$ cat src/rtl/scsi_byte_packer_if.sv
// Longword hand-off between the SCSI byte packer and the bus-master write logic.
// The producer drives data, lane mask and valid; the consumer answers with ready.
interface scsi_byte_packer_if;
  logic [31:0] LW_DATA;
  logic [3:0]  LW_MASK;
  logic        LW_VALID;
  logic        LW_READY;

  modport master (output LW_DATA, output LW_MASK, output LW_VALID, input LW_READY);
  modport slave  (input LW_DATA, input LW_MASK, input LW_VALID, output LW_READY);
endinterface

$ cat src/rtl/scsi_byte_packer.sv
// WD33C93A DMA read-side byte handshake: strobes PD_PORT bytes in and packs them
// big-endian into longwords for the memory write master, with partial-word flush.
module scsi_byte_packer #(
  parameter int IOR_CYCLES     = 3,
  parameter int RECOVER_CYCLES = 2
) (
  input  logic               SCLK,
  input  logic               _RST,
  input  logic               DMA_EN,
  input  logic               DMADIR,
  input  logic               FLUSH,
  input  logic               _DREQ,
  input  logic [7:0]         PD_IN,
  output logic               _DACK,
  output logic               _IOR,
  output logic               FLUSH_DONE,
  output logic               BUSY,
  scsi_byte_packer_if.master lw
);

  localparam logic [1:0] IDLE    = 2'd0;
  localparam logic [1:0] STROBE  = 2'd1;
  localparam logic [1:0] RECOVER = 2'd2;

  logic [1:0]  state;
  logic [7:0]  tmr;
  logic [1:0]  cnt;
  logic [31:0] byte_buf;
  logic        flush_pending;
  logic        dreq_meta;
  logic        dreq_sync;
  logic        dreq_s;
  logic        start;
  logic        strobe_end;
  logic        accept;
  logic        word_load;
  logic        flush_load;
  logic        flush_finish;
  logic [3:0]  part_mask;

  assign dreq_s     = ~dreq_sync;
  assign accept     = lw.LW_VALID & lw.LW_READY;
  // The 4th byte may only start once the output register has drained.
  assign start      = (state == IDLE) & DMA_EN & DMADIR & dreq_s & ~flush_pending
                      & ~((cnt == 2'd3) & lw.LW_VALID);
  assign strobe_end = (state == STROBE) & (tmr == 8'(IOR_CYCLES - 1));
  assign word_load  = strobe_end & (cnt == 2'd3);

  // A flush waits for any strobe in flight so the byte count is final.
  assign flush_load   = flush_pending & (state != STROBE) & (cnt != 2'd0) & ~lw.LW_VALID;
  assign flush_finish = flush_pending & (state != STROBE) & (cnt == 2'd0)
                        & (~lw.LW_VALID | accept);

  assign BUSY = (state != IDLE) | (cnt != 2'd0) | lw.LW_VALID;

  always_comb begin
    part_mask = 4'b0000;
    case (cnt)
      2'd1:    part_mask = 4'b1000;
      2'd2:    part_mask = 4'b1100;
      2'd3:    part_mask = 4'b1110;
      default: part_mask = 4'b0000;
    endcase
  end

  // _DREQ is asynchronous to SCLK; idle level is high (no request).
  always_ff @(posedge SCLK or negedge _RST) begin
    if (!_RST) begin
      dreq_meta <= 1'b1;
      dreq_sync <= 1'b1;
    end else begin
      dreq_meta <= _DREQ;
      dreq_sync <= dreq_meta;
    end
  end

  always_ff @(posedge SCLK or negedge _RST) begin
    if (!_RST) begin
      state <= IDLE;
      tmr   <= '0;
      _DACK <= 1'b1;
      _IOR  <= 1'b1;
    end else begin
      case (state)
        IDLE: begin
          if (start) begin
            state <= STROBE;
            tmr   <= '0;
            _DACK <= 1'b0;
            _IOR  <= 1'b0;
          end
        end
        STROBE: begin
          if (strobe_end) begin
            state <= RECOVER;
            tmr   <= '0;
            _DACK <= 1'b1;
            _IOR  <= 1'b1;
          end else begin
            tmr <= tmr + 8'd1;
          end
        end
        RECOVER: begin
          if (tmr == 8'(RECOVER_CYCLES - 1)) begin
            state <= IDLE;
            tmr   <= '0;
          end else begin
            tmr <= tmr + 8'd1;
          end
        end
        default: begin
          state <= IDLE;
          tmr   <= '0;
          _DACK <= 1'b1;
          _IOR  <= 1'b1;
        end
      endcase
    end
  end

  always_ff @(posedge SCLK or negedge _RST) begin
    if (!_RST) begin
      cnt         <= '0;
      byte_buf    <= '0;
      lw.LW_DATA  <= '0;
      lw.LW_MASK  <= '0;
      lw.LW_VALID <= 1'b0;
    end else begin
      if (word_load) begin
        lw.LW_DATA  <= {byte_buf[31:8], PD_IN};
        lw.LW_MASK  <= 4'hF;
        lw.LW_VALID <= 1'b1;
      end else if (flush_load) begin
        lw.LW_DATA  <= byte_buf;
        lw.LW_MASK  <= part_mask;
        lw.LW_VALID <= 1'b1;
      end else if (accept) begin
        lw.LW_VALID <= 1'b0;
      end

      // Clearing the buffer on every load keeps unused lanes of a partial word zero.
      if (word_load || flush_load) begin
        cnt      <= '0;
        byte_buf <= '0;
      end else if (strobe_end) begin
        cnt <= cnt + 2'd1;
        case (cnt)
          2'd0:    byte_buf[31:24] <= PD_IN;
          2'd1:    byte_buf[23:16] <= PD_IN;
          default: byte_buf[15:8]  <= PD_IN;
        endcase
      end
    end
  end

  always_ff @(posedge SCLK or negedge _RST) begin
    if (!_RST) begin
      flush_pending <= 1'b0;
      FLUSH_DONE    <= 1'b0;
    end else begin
      FLUSH_DONE <= flush_finish;
      if (flush_finish) begin
        flush_pending <= 1'b0;
      end else if (FLUSH) begin
        flush_pending <= 1'b1;
      end
    end
  end

endmodule
$ cat src/flat_wrapper.sv
// flat-port wrapper written by rule: the top's interface ports become plain ports
module scsi_byte_packer_flat 
#(
  parameter int IOR_CYCLES     = 3,
  parameter int RECOVER_CYCLES = 2
)
  (SCLK, _RST, DMA_EN, DMADIR, FLUSH, _DREQ, PD_IN, _DACK, _IOR, FLUSH_DONE, BUSY, lw_LW_DATA, lw_LW_MASK, lw_LW_VALID, lw_LW_READY);
  scsi_byte_packer_if lw_i ();
  input  logic SCLK;
  input  logic _RST;
  input  logic DMA_EN;
  input  logic DMADIR;
  input  logic FLUSH;
  input  logic _DREQ;
  input  logic [7:0] PD_IN;
  output logic _DACK;
  output logic _IOR;
  output logic FLUSH_DONE;
  output logic BUSY;
  output wire logic [$bits(lw_i.LW_DATA)-1:0] lw_LW_DATA;
  output wire logic [$bits(lw_i.LW_MASK)-1:0] lw_LW_MASK;
  output wire logic [$bits(lw_i.LW_VALID)-1:0] lw_LW_VALID;
  input wire logic [$bits(lw_i.LW_READY)-1:0] lw_LW_READY;
  assign lw_LW_DATA = lw_i.LW_DATA;
  assign lw_LW_MASK = lw_i.LW_MASK;
  assign lw_LW_VALID = lw_i.LW_VALID;
  assign lw_i.LW_READY = lw_LW_READY;
  scsi_byte_packer #(.IOR_CYCLES(IOR_CYCLES), .RECOVER_CYCLES(RECOVER_CYCLES)) u_core (.SCLK(SCLK), ._RST(_RST), .DMA_EN(DMA_EN), .DMADIR(DMADIR), .FLUSH(FLUSH), ._DREQ(_DREQ), .PD_IN(PD_IN), ._DACK(_DACK), ._IOR(_IOR), .FLUSH_DONE(FLUSH_DONE), .BUSY(BUSY), .lw(lw_i));
endmodule
$ cat config.mk
export PLATFORM = ihp-sg13g2
export DESIGN_NAME = scsi_byte_packer_flat
export DESIGN_NICKNAME = d
export VERILOG_FILES = /design/src/rtl/scsi_byte_packer_if.sv /design/src/rtl/scsi_byte_packer.sv /design/src/flat_wrapper.sv
export SDC_FILE = /design/constraint.sdc
export NUM_CORES = 1
export LEC_CHECK = 0
export BUFFER_PORTS_ARGS = -buffer_cell sg13g2_buf_2
export CAP_MARGIN = 5
export CELL_PAD_IN_SITES_DETAIL_PLACEMENT = 0
export CELL_PAD_IN_SITES_GLOBAL_PLACEMENT = 2
export CORE_MARGIN = 25
export CORE_UTILIZATION = 42
export DETAILED_ROUTE_END_ITERATION = 6
export GPL_TIMING_DRIVEN = 0
export PLACE_DENSITY = 0.95
export SYNTH_ARGS = -nofsm -noshare
export SYNTH_HDL_FRONTEND = slang
export SYNTH_SLANG_ARGS = --single-unit
$ cat constraint.sdc
create_clock -name SCLK -period 3.05 [get_ports SCLK]
set_input_delay 0.61 -clock SCLK [delete_from_list [all_inputs] [get_ports SCLK]]
set_output_delay 0.61 -clock SCLK [all_outputs]
set_load 0.01 [all_outputs]
$ cat ihp-sg13g2_excerpts/config.mk
# From ihp-sg13g2/config.mk (excerpt)
# The design's config.mk overrides what is set with ?=.
export DONT_USE_CELLS += \
sg13g2_lgcp_1 \
sg13g2_sighold \
sg13g2_slgcp_1 \
sg13g2_dfrbp_2
export IO_PLACER_V ?= Metal2
export IO_PLACER_H ?= Metal3
export CORE_MARGIN ?= 17.5
export PLACE_DENSITY ?= 0.65
export MIN_ROUTING_LAYER    ?= Metal2
export MAX_ROUTING_LAYER    ?= Metal5
$ cat ihp-sg13g2_excerpts/tech.lef
# From ihp-sg13g2/lef/sg13g2_tech.lef (excerpt)
LAYER Metal2
  TYPE ROUTING ;
  DIRECTION VERTICAL ;
  PITCH 0.48 ;
  WIDTH 0.20 ;
END Metal2
LAYER Metal3
  TYPE ROUTING ;
  DIRECTION HORIZONTAL ;
  PITCH 0.42 ;
  WIDTH 0.20 ;
END Metal3
LAYER Metal4
  TYPE ROUTING ;
  DIRECTION VERTICAL ;
  PITCH 0.48 ;
  WIDTH 0.20 ;
END Metal4
LAYER Metal5
  TYPE ROUTING ;
  DIRECTION HORIZONTAL ;
  PITCH 0.42 ;
  WIDTH 0.20 ;
END Metal5
# From ihp-sg13g2/lef/sg13g2_stdcell.lef (excerpt)
SITE CoreSite
  CLASS CORE ;
  SIZE 0.48 BY 3.78 ;
END CoreSite
$ cat ihp-sg13g2_excerpts/setRC.tcl
# From ihp-sg13g2/setRC.tcl (excerpt)
# Resistance in kohm and capacitance in pF, per um of wire. Final timing uses extracted values instead.
set_layer_rc -layer Metal2 -resistance 2.53519E-03 -capacitance 1.69121E-04
set_layer_rc -layer Metal3 -resistance 1.54329E-03 -capacitance 1.82832E-04
set_layer_rc -layer Metal4 -resistance 6.31424E-04 -capacitance 1.66454E-04
set_layer_rc -layer Metal5 -resistance 6.84051E-04 -capacitance 8.57431E-05
set_wire_rc -signal -resistance 2.07259E-03 -capacitance 1.73072E-04
set_wire_rc -clock -resistance 2.48603E-03 -capacitance 1.44812E-04
$ cat ihp-sg13g2_excerpts/cells.lib
/* Parts of the Liberty data used for synthesis and timing (excerpt, values as in the source). It
   holds, for a selection of cell families, the type with the most total area after synthesis of the
   first run. It also covers part of the worst setup path after layout of the first run. Delay
   tables are given for some arcs of that path, cut to the rows and columns near its slews and
   loads. Of an arc's conditions, only those that set its delay on the path are kept. Everything
   else is left out. */
/* ihp-sg13g2/lib/sg13g2_stdcell_typ_1p20V_25C.lib */
library (sg13g2_stdcell_typ_1p20V_25C) {
  delay_model : table_lookup;
  capacitive_load_unit (1,pf);
  leakage_power_unit : "1pW";
  time_unit : "1ns";
  voltage_unit : "1V";
  nom_temperature : 25;
  nom_voltage : 1.2;
  operating_conditions (sg13g2_stdcell_typ_1p20V_25C) {
    process : 1;
    temperature : 25;
    voltage : 1.2;
  }
  lu_table_template (TIMING_DELAY_7x7ds1) {
    variable_1 : input_net_transition;
    variable_2 : total_output_net_capacitance;
  }
  cell (sg13g2_a21oi_1) {
    area : 9.072;
    cell_leakage_power : 114.477;
    pin (Y) {
      direction : "output";
      function : "!((A1*A2)+B1)";
      max_capacitance : 0.3;
    }
    pin (A1) {
      direction : "input";
      capacitance : 0.00301392;
    }
    pin (A2) {
      direction : "input";
      capacitance : 0.00304949;
    }
    pin (B1) {
      direction : "input";
      capacitance : 0.00287829;
    }
  }
  cell (sg13g2_buf_2) {
    area : 9.072;
    pin (X) {
      direction : "output";
      function : "A";
      max_capacitance : 0.6;
      timing () {
        related_pin : "A";
        timing_sense : positive_unate;
        timing_type : combinational;
        cell_fall (TIMING_DELAY_7x7ds1) {
          index_1 ("0.0966, 0.174");
          index_2 ("0.001, 0.0468, 0.078");
          values ( \
            "0.0973287, 0.160149, 0.195372", \
            "0.121182, 0.185907, 0.221283" \
          );
        }
      }
    }
    pin (A) {
      direction : "input";
      capacitance : 0.00261926;
    }
  }
  cell (sg13g2_dfrbpq_1) {
    area : 48.9888;
    cell_leakage_power : 510.516;
    pin (Q) {
      direction : "output";
      function : "IQ";
      max_capacitance : 0.3;
      timing () {
        related_pin : "CLK";
        timing_sense : non_unate;
        timing_type : rising_edge;
        cell_rise (TIMING_DELAY_7x7ds1) {
          index_1 ("0.0186, 0.0966, 0.174");
          index_2 ("0.001, 0.0234");
          values ( \
            "0.156312, 0.221556", \
            "0.193883, 0.259702", \
            "0.219552, 0.28525" \
          );
        }
      }
    }
    pin (CLK) {
      direction : "input";
      capacitance : 0.00276968;
    }
    pin (D) {
      direction : "input";
      capacitance : 0.00141962;
    }
    pin (RESET_B) {
      direction : "input";
      capacitance : 0.00508666;
    }
    ff (IQ,IQN) {
      clear : "RESET_B'";
      clocked_on : "CLK";
      next_state : "D";
    }
  }
  cell (sg13g2_mux2_1) {
    area : 18.144;
    cell_leakage_power : 246.339;
    pin (X) {
      direction : "output";
      function : "(!S*A0)+(S*A1)";
      max_capacitance : 0.3;
      timing () {
        related_pin : "S";
        timing_sense : negative_unate;
        timing_type : combinational;
        when : "(A0 * !A1)";
        cell_fall (TIMING_DELAY_7x7ds1) {
          index_1 ("0.0966, 0.174, 0.3294");
          index_2 ("0.001, 0.0234, 0.039");
          values ( \
            "0.171992, 0.237997, 0.274246", \
            "0.193266, 0.259153, 0.295551", \
            "0.223782, 0.289763, 0.326061" \
          );
        }
      }
    }
    pin (A0) {
      direction : "input";
      capacitance : 0.00278055;
    }
    pin (A1) {
      direction : "input";
      capacitance : 0.00288461;
    }
    pin (S) {
      direction : "input";
      capacitance : 0.00505031;
    }
  }
  cell (sg13g2_nand4_1) {
    area : 10.8864;
    cell_leakage_power : 91.5718;
    pin (Y) {
      direction : "output";
      function : "!(A*B*C*D)";
      max_capacitance : 0.3;
      timing () {
        related_pin : "A";
        timing_sense : negative_unate;
        timing_type : combinational;
        cell_fall (TIMING_DELAY_7x7ds1) {
          index_1 ("0.0186, 0.0966, 0.174");
          index_2 ("0.001, 0.0234, 0.039");
          values ( \
            "0.0571422, 0.23621, 0.358715", \
            "0.0832838, 0.269501, 0.392465", \
            "0.101703, 0.302745, 0.426483" \
          );
        }
      }
    }
    pin (A) {
      direction : "input";
      capacitance : 0.00287103;
    }
    pin (B) {
      direction : "input";
      capacitance : 0.00301034;
    }
    pin (C) {
      direction : "input";
      capacitance : 0.00302907;
    }
    pin (D) {
      direction : "input";
      capacitance : 0.00299934;
    }
  }
  cell (sg13g2_o21ai_1) {
    area : 9.072;
    cell_leakage_power : 126.64;
    pin (Y) {
      direction : "output";
      function : "!((A1+A2)*B1)";
      max_capacitance : 0.3;
      timing () {
        related_pin : "A2";
        timing_sense : negative_unate;
        timing_type : combinational;
        cell_rise (TIMING_DELAY_7x7ds1) {
          index_1 ("0.0966, 0.174");
          index_2 ("0.001, 0.0234");
          values ( \
            "0.0878974, 0.251992", \
            "0.108542, 0.286795" \
          );
        }
      }
    }
    pin (A1) {
      direction : "input";
      capacitance : 0.00337155;
    }
    pin (A2) {
      direction : "input";
      capacitance : 0.0033406;
    }
    pin (B1) {
      direction : "input";
      capacitance : 0.00320963;
    }
  }
}
* Word-level counts from Yosys, hierarchy flattened *
Cells that the tools add are included.

word-level totals
  flip-flop bits (word level) = 78
  input port bits = 15
  output and inout port bits = 41

cells by class
  reductions and logical operators = 17
  add/subtract/negate cells = 2
  mux-type cells = 28
  bitwise logic cells = 22
  eq/ne operators = 12

operators by type and width
  cell                                                                    count
  32-bit 2-to-1 mux                                                       2
  24-bit 2-to-1 mux                                                       2
  8-bit 2-to-1 mux                                                        6
  8-bit one-hot mux with 3 select lines                                   1
  1-bit bitwise AND                                                       14
  2-bit nonzero test                                                      7
  4-bit one-hot mux with 3 select lines                                   1
  2-bit 2-to-1 mux                                                        5
  2-bit by 1-bit != test with 1-bit output (second input constant)        5
  8-bit by 1-bit adder with 8-bit output (second input constant)          1
  8-bit by 1-bit equality test with 1-bit output (second input constant)  1
  8-bit by 2-bit equality test with 1-bit output (second input constant)  1
  4-bit 2-to-1 mux                                                        2
  1-bit 2-to-1 mux                                                        7
  2-bit equality test (second input constant)                             3
  2-bit one-hot mux with 3 select lines                                   1
  2-bit AND reduction                                                     3
  3-bit AND reduction                                                     2
  1-bit NOT                                                               5
  2-bit by 1-bit equality test with 1-bit output (second input constant)  2
  2-bit zero test                                                         2
  1-bit bitwise OR                                                        3
  1-bit one-hot mux with 3 select lines                                   1
  3-bit nonzero test                                                      1
  other kinds (3)                                                         3

* Depth between registers and ports, before layout *
Gate-level depths: netlist of the first run.

  word-level depth = 8
  gate-level depth with buffers = 8
  depth with buffers taken out = 4

* Worst setup path before layout of the first run *
OpenSTA, ideal clock, no wires.

  path kind = register -> output
  start = register u_core.cnt[0]
  end = output port BUSY
  required time = 2440 ps
  slack = 1701 ps
  buffers on the path = 2
  cell stages (with the launch flop) = 5
  data arrival time = 739 ps
  cell sequence = dfrbpq_1 -> buf_1 -> or2_1 -> buf_1 -> or4_1

between the ends
  longest elaborated chain between the ends = 3

RTL lines
  element                         line                     text
  from (decl)                     scsi_byte_packer.sv:27   logic [1:0] cnt;
  from (signal assigned)          scsi_byte_packer.sv:146  cnt <= cnt + 2'd1;
  2-bit nonzero test              scsi_byte_packer.sv:54   assign BUSY = (state != IDLE) | (cnt != 2'd0) | lw.LW_VALID;
  1-bit bitwise OR (2 in series)  scsi_byte_packer.sv:54
  to (decl)                       flat_wrapper.sv:19       output logic BUSY;

No other way between the ends.

* Final worst setup path of the first run *
  start = register u_core.state[0]
  end = register u_core.lw.LW_DATA[26] (netlist name)

between the ends
  longest elaborated chain between the ends = 5

RTL lines
  element                                   line                    text
  from (decl)                               scsi_byte_packer.sv:25  logic [1:0] state;
  from (signal assigned)                    scsi_byte_packer.sv:79  state <= IDLE;
  from (signal assigned)                    scsi_byte_packer.sv:87  state <= STROBE;
  from (signal assigned)                    scsi_byte_packer.sv:95  state <= RECOVER;
  2-bit by 1-bit != test with 1-bit output  scsi_byte_packer.sv:50  assign flush_load = flush_pending & (state != STROBE) & (cnt != 2'd0) & ~lw.LW_VALID;
  1-bit bitwise AND (3 in series)           scsi_byte_packer.sv:50
  2-bit nonzero test (no line)              n/a

Parallel ways exist; a longest one is shown, timed or not.
A chain may end at the register's enable or synchronous reset.

* Use of the excerpt's cells after synthesis of the first run *
cells by type
  cell type                      count  total area (µm²)
  dfrbpq_1                       78     3821.1
  mux2_1                         33     598.8
  o21ai_1                        33     299.4
  a21oi_1                        29     263.1
  nand4_1                        23     250.4
  buf_2                          2      18.1
  types not in the excerpt (23)  140    1305.8
  all cells                      338    6556.7

* Cell delays on the worst setup path of the routed design of the first run *
Extracted parasitics: loads include the wires, and delays are computed at the effective capacitance, not at the whole load.

launch
  path kind = register -> register
  launch clock arrival = 0.3281 ns

arc by arc
  cell type  arc       transitions   wire delay to the input (ns)  input transition (ns)  output load (pF)  cell delay (ns)
  dfrbpq_1   CLK to Q  rise to rise  0.0000                        0.0333                 0.0038            0.1717
  buf_2      A to X    rise to rise  0.0000                        0.0273                 0.0116            0.0764
  buf_1      A to X    rise to rise  0.0001                        0.0346                 0.0370            0.1600
  nor2b_1    B_N to Y  rise to rise  0.0002                        0.1558                 0.0161            0.2107
  nand4_1    A to Y    rise to fall  0.0001                        0.1569                 0.0069            0.1494
  buf_2      A to X    fall to fall  0.0001                        0.1258                 0.0090            0.1174
  buf_1      A to X    fall to fall  0.0001                        0.0303                 0.0390            0.1476
  o21ai_1    A2 to Y   fall to rise  0.0003                        0.1255                 0.0052            0.1273
  buf_4      A to X    rise to rise  0.0000                        0.0995                 0.0181            0.1278
  buf_1      A to X    rise to rise  0.0000                        0.0375                 0.0667            0.2433
  buf_8      A to X    rise to rise  0.0003                        0.2751                 0.0297            0.1535
  buf_1      A to X    rise to rise  0.0002                        0.0391                 0.0527            0.2055
  mux2_1     S to X    rise to fall  0.0005                        0.2190                 0.0043            0.2118

end of the path
  data arrival time = 2.4326 ns
  required time = 3.2646 ns
  slack = 0.8319 ns

==> results of run 1 <==
## how the worst max path moves through the flow
stage	endpoint	slack, ns	cells after the start
3_3_place_gp	u_core.lw.LW_MASK[3]	1.23	1
6_report	u_core.lw.LW_DATA[26]	0.83	12
5_1_grt	u_core.lw.LW_DATA[26]	0.67	12
2_1_floorplan	BUSY	1.70	4
4_1_cts	u_core.lw.LW_DATA[29]	0.83	12
3_5_place_dp	u_core.lw.LW_DATA[25]	0.85	12
## layout by cell type, fill, tap and decap left out, types with 5 or more instances in the layout
cell	Yosys	layout
dfrbpq_1	78	78
buf_2	2	57
buf_1	17	53
o21ai_1	33	33
mux2_1	33	33
a21oi_1	29	29
nand4_1	23	23
inv_1	19	21
buf_8	5	21
nand2_1	18	18
a22oi_1	14	14
nor3_1	10	10
and2_1	10	10
nand2b_1	9	9
nor2b_1	7	7
nand3_1	6	6
or2_1	5	5
nor2_1	5	5
## area by class of cell
class                      instances  area, um2
buffer                            26        288
clock buffer                      17        392
clock inverter                     2       10.9
fill                             874       7320
inverter                          20        111
multi-input combinational        214       2340
sequential                        78       3820
timing repair buffer              91        760
## stage by stage
stage          power, mW  instance area [um2]
6_report            3.37                 7720
5_1_grt             3.55                 7720
4_1_cts             3.40                 7720
3_5_place_dp        2.74                 7320
3_3_place_gp        2.67                 7060
2_1_floorplan       2.39                 6560
## metal layers
layer | GRT usage | share of wire | up-vias
Metal4 | 0 | 0.023 | 0
Metal3 | 0.0955 | 0.46 | 44
Metal1 | - | - | 1478
Metal2 | 0.140 | 0.52 | 1323
Metal5 | 0 | 0 | -
## logic make-up after synthesis
logic type                count (synthesis)  share of synthesized area
xor gates and xnor gates                  2                    0.00443
DFF                                      78                      0.583
buffers and inverters                    46                     0.0609
muxes                                    33                     0.0913
AOI/OAI and AO/OA                        78                      0.113
and+or+nand+nor                         101                      0.148
## sequential cells by signal (all words and copies together) (netlist names), 2 cells and up
signal / count
u_core.lw.LW_DATA: 32
u_core.lw.LW_MASK: 4
u_core.cnt: 2
u_core.state: 2
u_core.tmr: 8
u_core.byte_buf: 24
## power breakdown
group	internal, mW	switching, mW	total [mW]
logic	0.394	0.465	0.859
clock network	0.397	0.261	0.658
registers	1.76	0.0975	1.86
total	2.55	0.824	3.37
==> flow_summary.ini, run 1 <==
[outcome]
outcome = finished with violations
violations = max-fanout violations

[synthesis]
netlist.area_leader.share = 0.583
yosys_warnings = 1
syn-instance-count = 338
synth_area_leaders = dfrbpq_1 (58%), mux2_1 (9.1%), o21ai_1 (4.6%)
ys_seq_area_frac = 0.583
yosysMostFrequentCell = dfrbpq_1
synth_nets = 353
synth_area_um2 = 6560
synthFlopType = dfrbpq_1
ys_seq_elements = 78
avgSynthCellArea_um2 = 19.4
yosys-top-cells-count = dfrbpq_1 (78), mux2_1 (33), o21ai_1 (33)
synth_top_area_cell = dfrbpq_1
synth_cell_types = 29

[setup_path]
r2r-end = u_core.lw.LW_DATA[26]
critPathTopFamily = buffers and inverters
arrival_ns = 2.43
cpMostUsedCell = buf_1
crit_start = u_core.state[0]
path_class = reg -> reg
worst_r2r_path_depth = 12
worstSetupStartpointType = flop
worstPathRequired_ns = 3.26
r2r_start = u_core.state[0]
max_stage_delay_ns = 0.24
path_buf_inv = 8
path_cells = buf_2 -> buf_1 -> nor2b_1 -> nand4_1 -> buf_2 -> buf_1 -> o21ai_1 -> buf_4 -> buf_1 -> buf_8 -> buf_1 -> mux2_1
r2r_slack_ns = 0.83
crit_slowest_cell = buf_1
critPathMaxFanout = 8
crit_path_end_kind = flop

[timing]
report.final.setup_viol = 0
fmax_mhz = 451
hold_viol_final = 0
worst_slack_ns = 0.832
drv_fanout = 1
rsz0062_at_grt = no
tightest_slew_ns = 0.353
fin_skew_ns = 0.00436
holdWs_ns = 0.198
fin_crit_sh = 0.727
final.min_clock_period_ns = 2.22
slew_headroom = 0.859
totalNegativeSetupSlack_ns = 0
final-max-slew-violation-count = 0

[cts]
cts_resized = 0
cts_tree = built
cts.sinks = 78
clk_path_buf_depth = 2
post-cts-setup-buffer-count = 0
root_buffer = buf_4
cts_max_level = 4
clk_latency_ns = 0.33
ctsHoldBuffers = 0
cts-buffers-inserted = 17
clkTransAtPathRegs_ns = 0.03

[worst_hold_path]
hp-class = reg -> reg
worstHoldStart = u_core.dreq_meta
whs_path_depth = 0
worstHoldEndpoint = u_core.dreq_sync

[routing]
wirelength_um = 12700
final_antenna_net_count = 0
wl_per_cell_um = 28.4
vias = 2845
wl_metal4_um = 298
drt_iter0_drc = 170
drt_first_pass_iters = 4
drt-metal2-wl_um = 6600
drc_errors = 0
via_per_inst = 6.35
metal3WireLength_um = 5830

[flow_run]
cap_violations = 0

[finish]
n_antenna_cell = 0
post-route-util = 0.513
drive_above_1_share = 0.190
final_cells = 448
fin_nets = 463
areaGrowthSynthToFinish_pct = 17.7

[floorplanning]
rows = 32
die_w_um = 175
tap_cells = 0
io_pins = 56
core-area_um2 = 15000
fp.dieArea_um2 = 30600
die_y_um = 175
initial_utilization = 0.436

[global_route]
grt_pass1_vias = 2976
grt_usage = 0.0578
grt_max_degree = 17
antenna_found_initial = 0
grt_pass1_wl_um = 20100
globalRouteOverflowTotal = 0

[placed_design]
hpwl_um = 9860
place_inst = 429
place.gp.congestion = 0.511
preCtsSetupSlack_ns = 0.846
portBuffers = 55

[power]
leakage_nw = 496
power_density_nw_per_um2 = 437
peakVddDrop_uv = 4930
Power figures use the tool's default switching activity.
==> run 2: changes to the inputs <==
--- a/config.mk
+++ b/config.mk
@@ -10,10 +10,10 @@
 export CELL_PAD_IN_SITES_DETAIL_PLACEMENT = 0
 export CELL_PAD_IN_SITES_GLOBAL_PLACEMENT = 2
 export CORE_MARGIN = 25
-export CORE_UTILIZATION = 42
+export CORE_UTILIZATION = 39
 export DETAILED_ROUTE_END_ITERATION = 6
 export GPL_TIMING_DRIVEN = 0
-export PLACE_DENSITY = 0.95
+export PLACE_DENSITY = 0.93
 export SYNTH_ARGS = -nofsm -noshare
 export SYNTH_HDL_FRONTEND = slang
 export SYNTH_SLANG_ARGS = --single-unit
==> constraint.sdc (replaced) <==
create_clock -name SCLK -period 2.27 [get_ports SCLK]
set_input_delay 0.454 -clock SCLK [delete_from_list [all_inputs] [get_ports SCLK]]
set_output_delay 0.454 -clock SCLK [all_outputs]
set_load 0.01 [all_outputs]
==> flow_summary.ini, run 2 (synthesis gave the netlist of run 1 again) <==
[finish]
seq_area_um2 = 3820
fillers = 938
regMostFlops = u_core.lw.LW_DATA
post-route-util = 0.479
drive_above_1_share = 0.192
top_regs = u_core.lw.LW_DATA: 32 flops, u_core.byte_buf: 24 flops, u_core.tmr: 8 flops
final_cells = 448
layout_commonest_cell = dfrbpq_1
multiInputGateArea_um2 = 2340
areaGrowthSynthToFinish_pct = 17.8
fin_nets = 463
final_cell_mix = dfrbpq_1 (78), buf_2 (58), buf_1 (52)
n_antenna_cell = 0
final_area_um2 = 7720
largest_reg_flops = 32

[routing]
wl_per_cell_um = 28.9
metal3WireLength_um = 6060
wl_metal4_um = 241
drc_errors = 0
wirelength_um = 12900
final_antenna_net_count = 0
drt-metal2-wl_um = 6640
vias = 2867
drt_iter0_drc = 252
drt_first_pass_iters = 4
via_per_inst = 6.40

[timing]
tightest_slew_ns = 0.353
hold_viol_final = 0
final-max-slew-violation-count = 0
final.min_clock_period_ns = 2.07
report.final.setup_viol = 0
slew_headroom = 0.859
totalNegativeSetupSlack_ns = 0
fin_skew_ns = 0.00495
drv_fanout = 1
rsz0062_at_grt = no
fin_crit_sh = 0.911
fmax_mhz = 483

[placed_design]
place_inst = 429
dpl_cell_area_um2 = 7320
portBuffers = 55
place.gp.congestion = 0.496
hpwl_um = 10000

[power]
power_density_nw_per_um2 = 588
clkPwrFrac = 0.195
p_switching_mw = 1.11
seqPwrFrac = 0.548
switching_share = 0.245
leakage_nw = 568
p_int_mw = 3.43
pwr-share-comb = 0.257
peakVddDrop_uv = 3900

[setup_path]
max_stage_delay_ns = 0.21
critPathTopFamily = buffers and inverters
path_class = reg -> reg
path_buf_inv = 8
crit_path_end_kind = flop
arrival_ns = 2.28
critPathMaxFanout = 8
worstPathRequired_ns = 2.48
path_cells = buf_2 -> buf_1 -> nor2b_1 -> nand4_1 -> buf_2 -> buf_1 -> o21ai_1 -> buf_4 -> buf_2 -> buf_8 -> buf_1 -> mux2_1
worst_r2r_path_depth = 12
crit_slowest_cell = mux2_1
worstSetupStartpointType = flop
path_depth = 12

[global_route]
globalRouteOverflowTotal = 0
grt_usage = 0.0570
grt_pass1_wl_um = 20400
grt_pass1_vias = 3031
grt_max_degree = 17
antenna_found_initial = 0

[cts]
clk_latency_ns = 0.34
cts_max_level = 4
cts_tree = built
cts_resized = 0
clk_path_buf_depth = 2
ctsHoldBuffers = 0
cts-buffers-inserted = 17
clkTransAtPathRegs_ns = 0.04
root_buffer = buf_4
cts.sinks = 78
post-cts-setup-buffer-count = 0

[worst_hold_path]
hp-class = reg -> reg
whs_path_depth = 0

[floorplanning]
core-area_um2 = 16100
io_pins = 56
die_y_um = 180
tap_cells = 0
die_w_um = 180
fp.dieArea_um2 = 32300
rows = 33
initial_utilization = 0.407

[outcome]
outcome = finished with violations
violations = max-fanout violations

[flow_run]
cap_violations = 0
==> run 2: changes by cell type in the layout (fill, tap and decap cells not counted) <==
cell	change
buf_1	-1
buf_2	+1
==> run 2: routing by layer <==
metal	global-route usage	share of wire	up-vias
Metal1	-	-	1482
Metal2	0.141	0.51	1333
Metal3	0.0925	0.47	52
Metal4	0	0.019	0
Metal5	0	0	-
==> run 2: cell type report <==
class	count	share of cell area
Inverter	20	0.0143
Timing Repair Buffer	91	0.0987
Buffer	26	0.0374
Multi-Input combinational cell	214	0.303
Sequential cell	78	0.495
Clock buffer	17	0.0508
Clock inverter	2	0.00141
==> run 2: path summary, 6_finish.rpt <==
kind	from	endpoint	slack, ns
min reg2reg	u_core.dreq_meta	u_core.dreq_sync	0.19
max in group asynchronous	_RST	u_core.byte_buf[22]	0.92
max	u_core.state[0]	u_core.lw.LW_DATA[25]	0.20
min	u_core.dreq_meta	u_core.dreq_sync	0.19
min in group asynchronous	_RST	u_core.lw.LW_DATA[31]	0.44
max reg2reg	u_core.state[0]	u_core.lw.LW_DATA[25]	0.20
==> run 2: power groups by stage <==
stage	combinational (mW)	sequential, mW	clock [mW]
2_1_floorplan	0.692	2.53	0
3_3_place_gp	1.08	2.52	0
3_5_place_dp	1.17	2.52	0
4_1_cts	1.18	2.50	0.902
5_1_grt	1.30	2.52	0.964
6_report	1.17	2.49	0.886
==> run 2: per-stage QoR <==
step / setup WS (ns) / hold slack, ns / total power [mW]
after global placement: 0.599 / 0.186 / 3.59
after detailed placement: 0.0840 / 0.187 / 3.68
after CTS: 0.0573 / 0.197 / 4.57
after global routing: 0.0244 / 0.202 / 4.78
after floorplan: 0.997 / 0.184 / 3.22
final: 0.201 / 0.194 / 4.54
==> run 2: worst reg2reg max path: cells and delay by family, from the launching register on <==
kind / cells / stage delay [ns]
AOI/OAI and AO/OA: 1 / 0.13
muxes: 1 / 0.21
and+or+nand+nor: 2 / 0.30
DFF: 1 / 0.18
buffers and inverters: 8 / 1.13
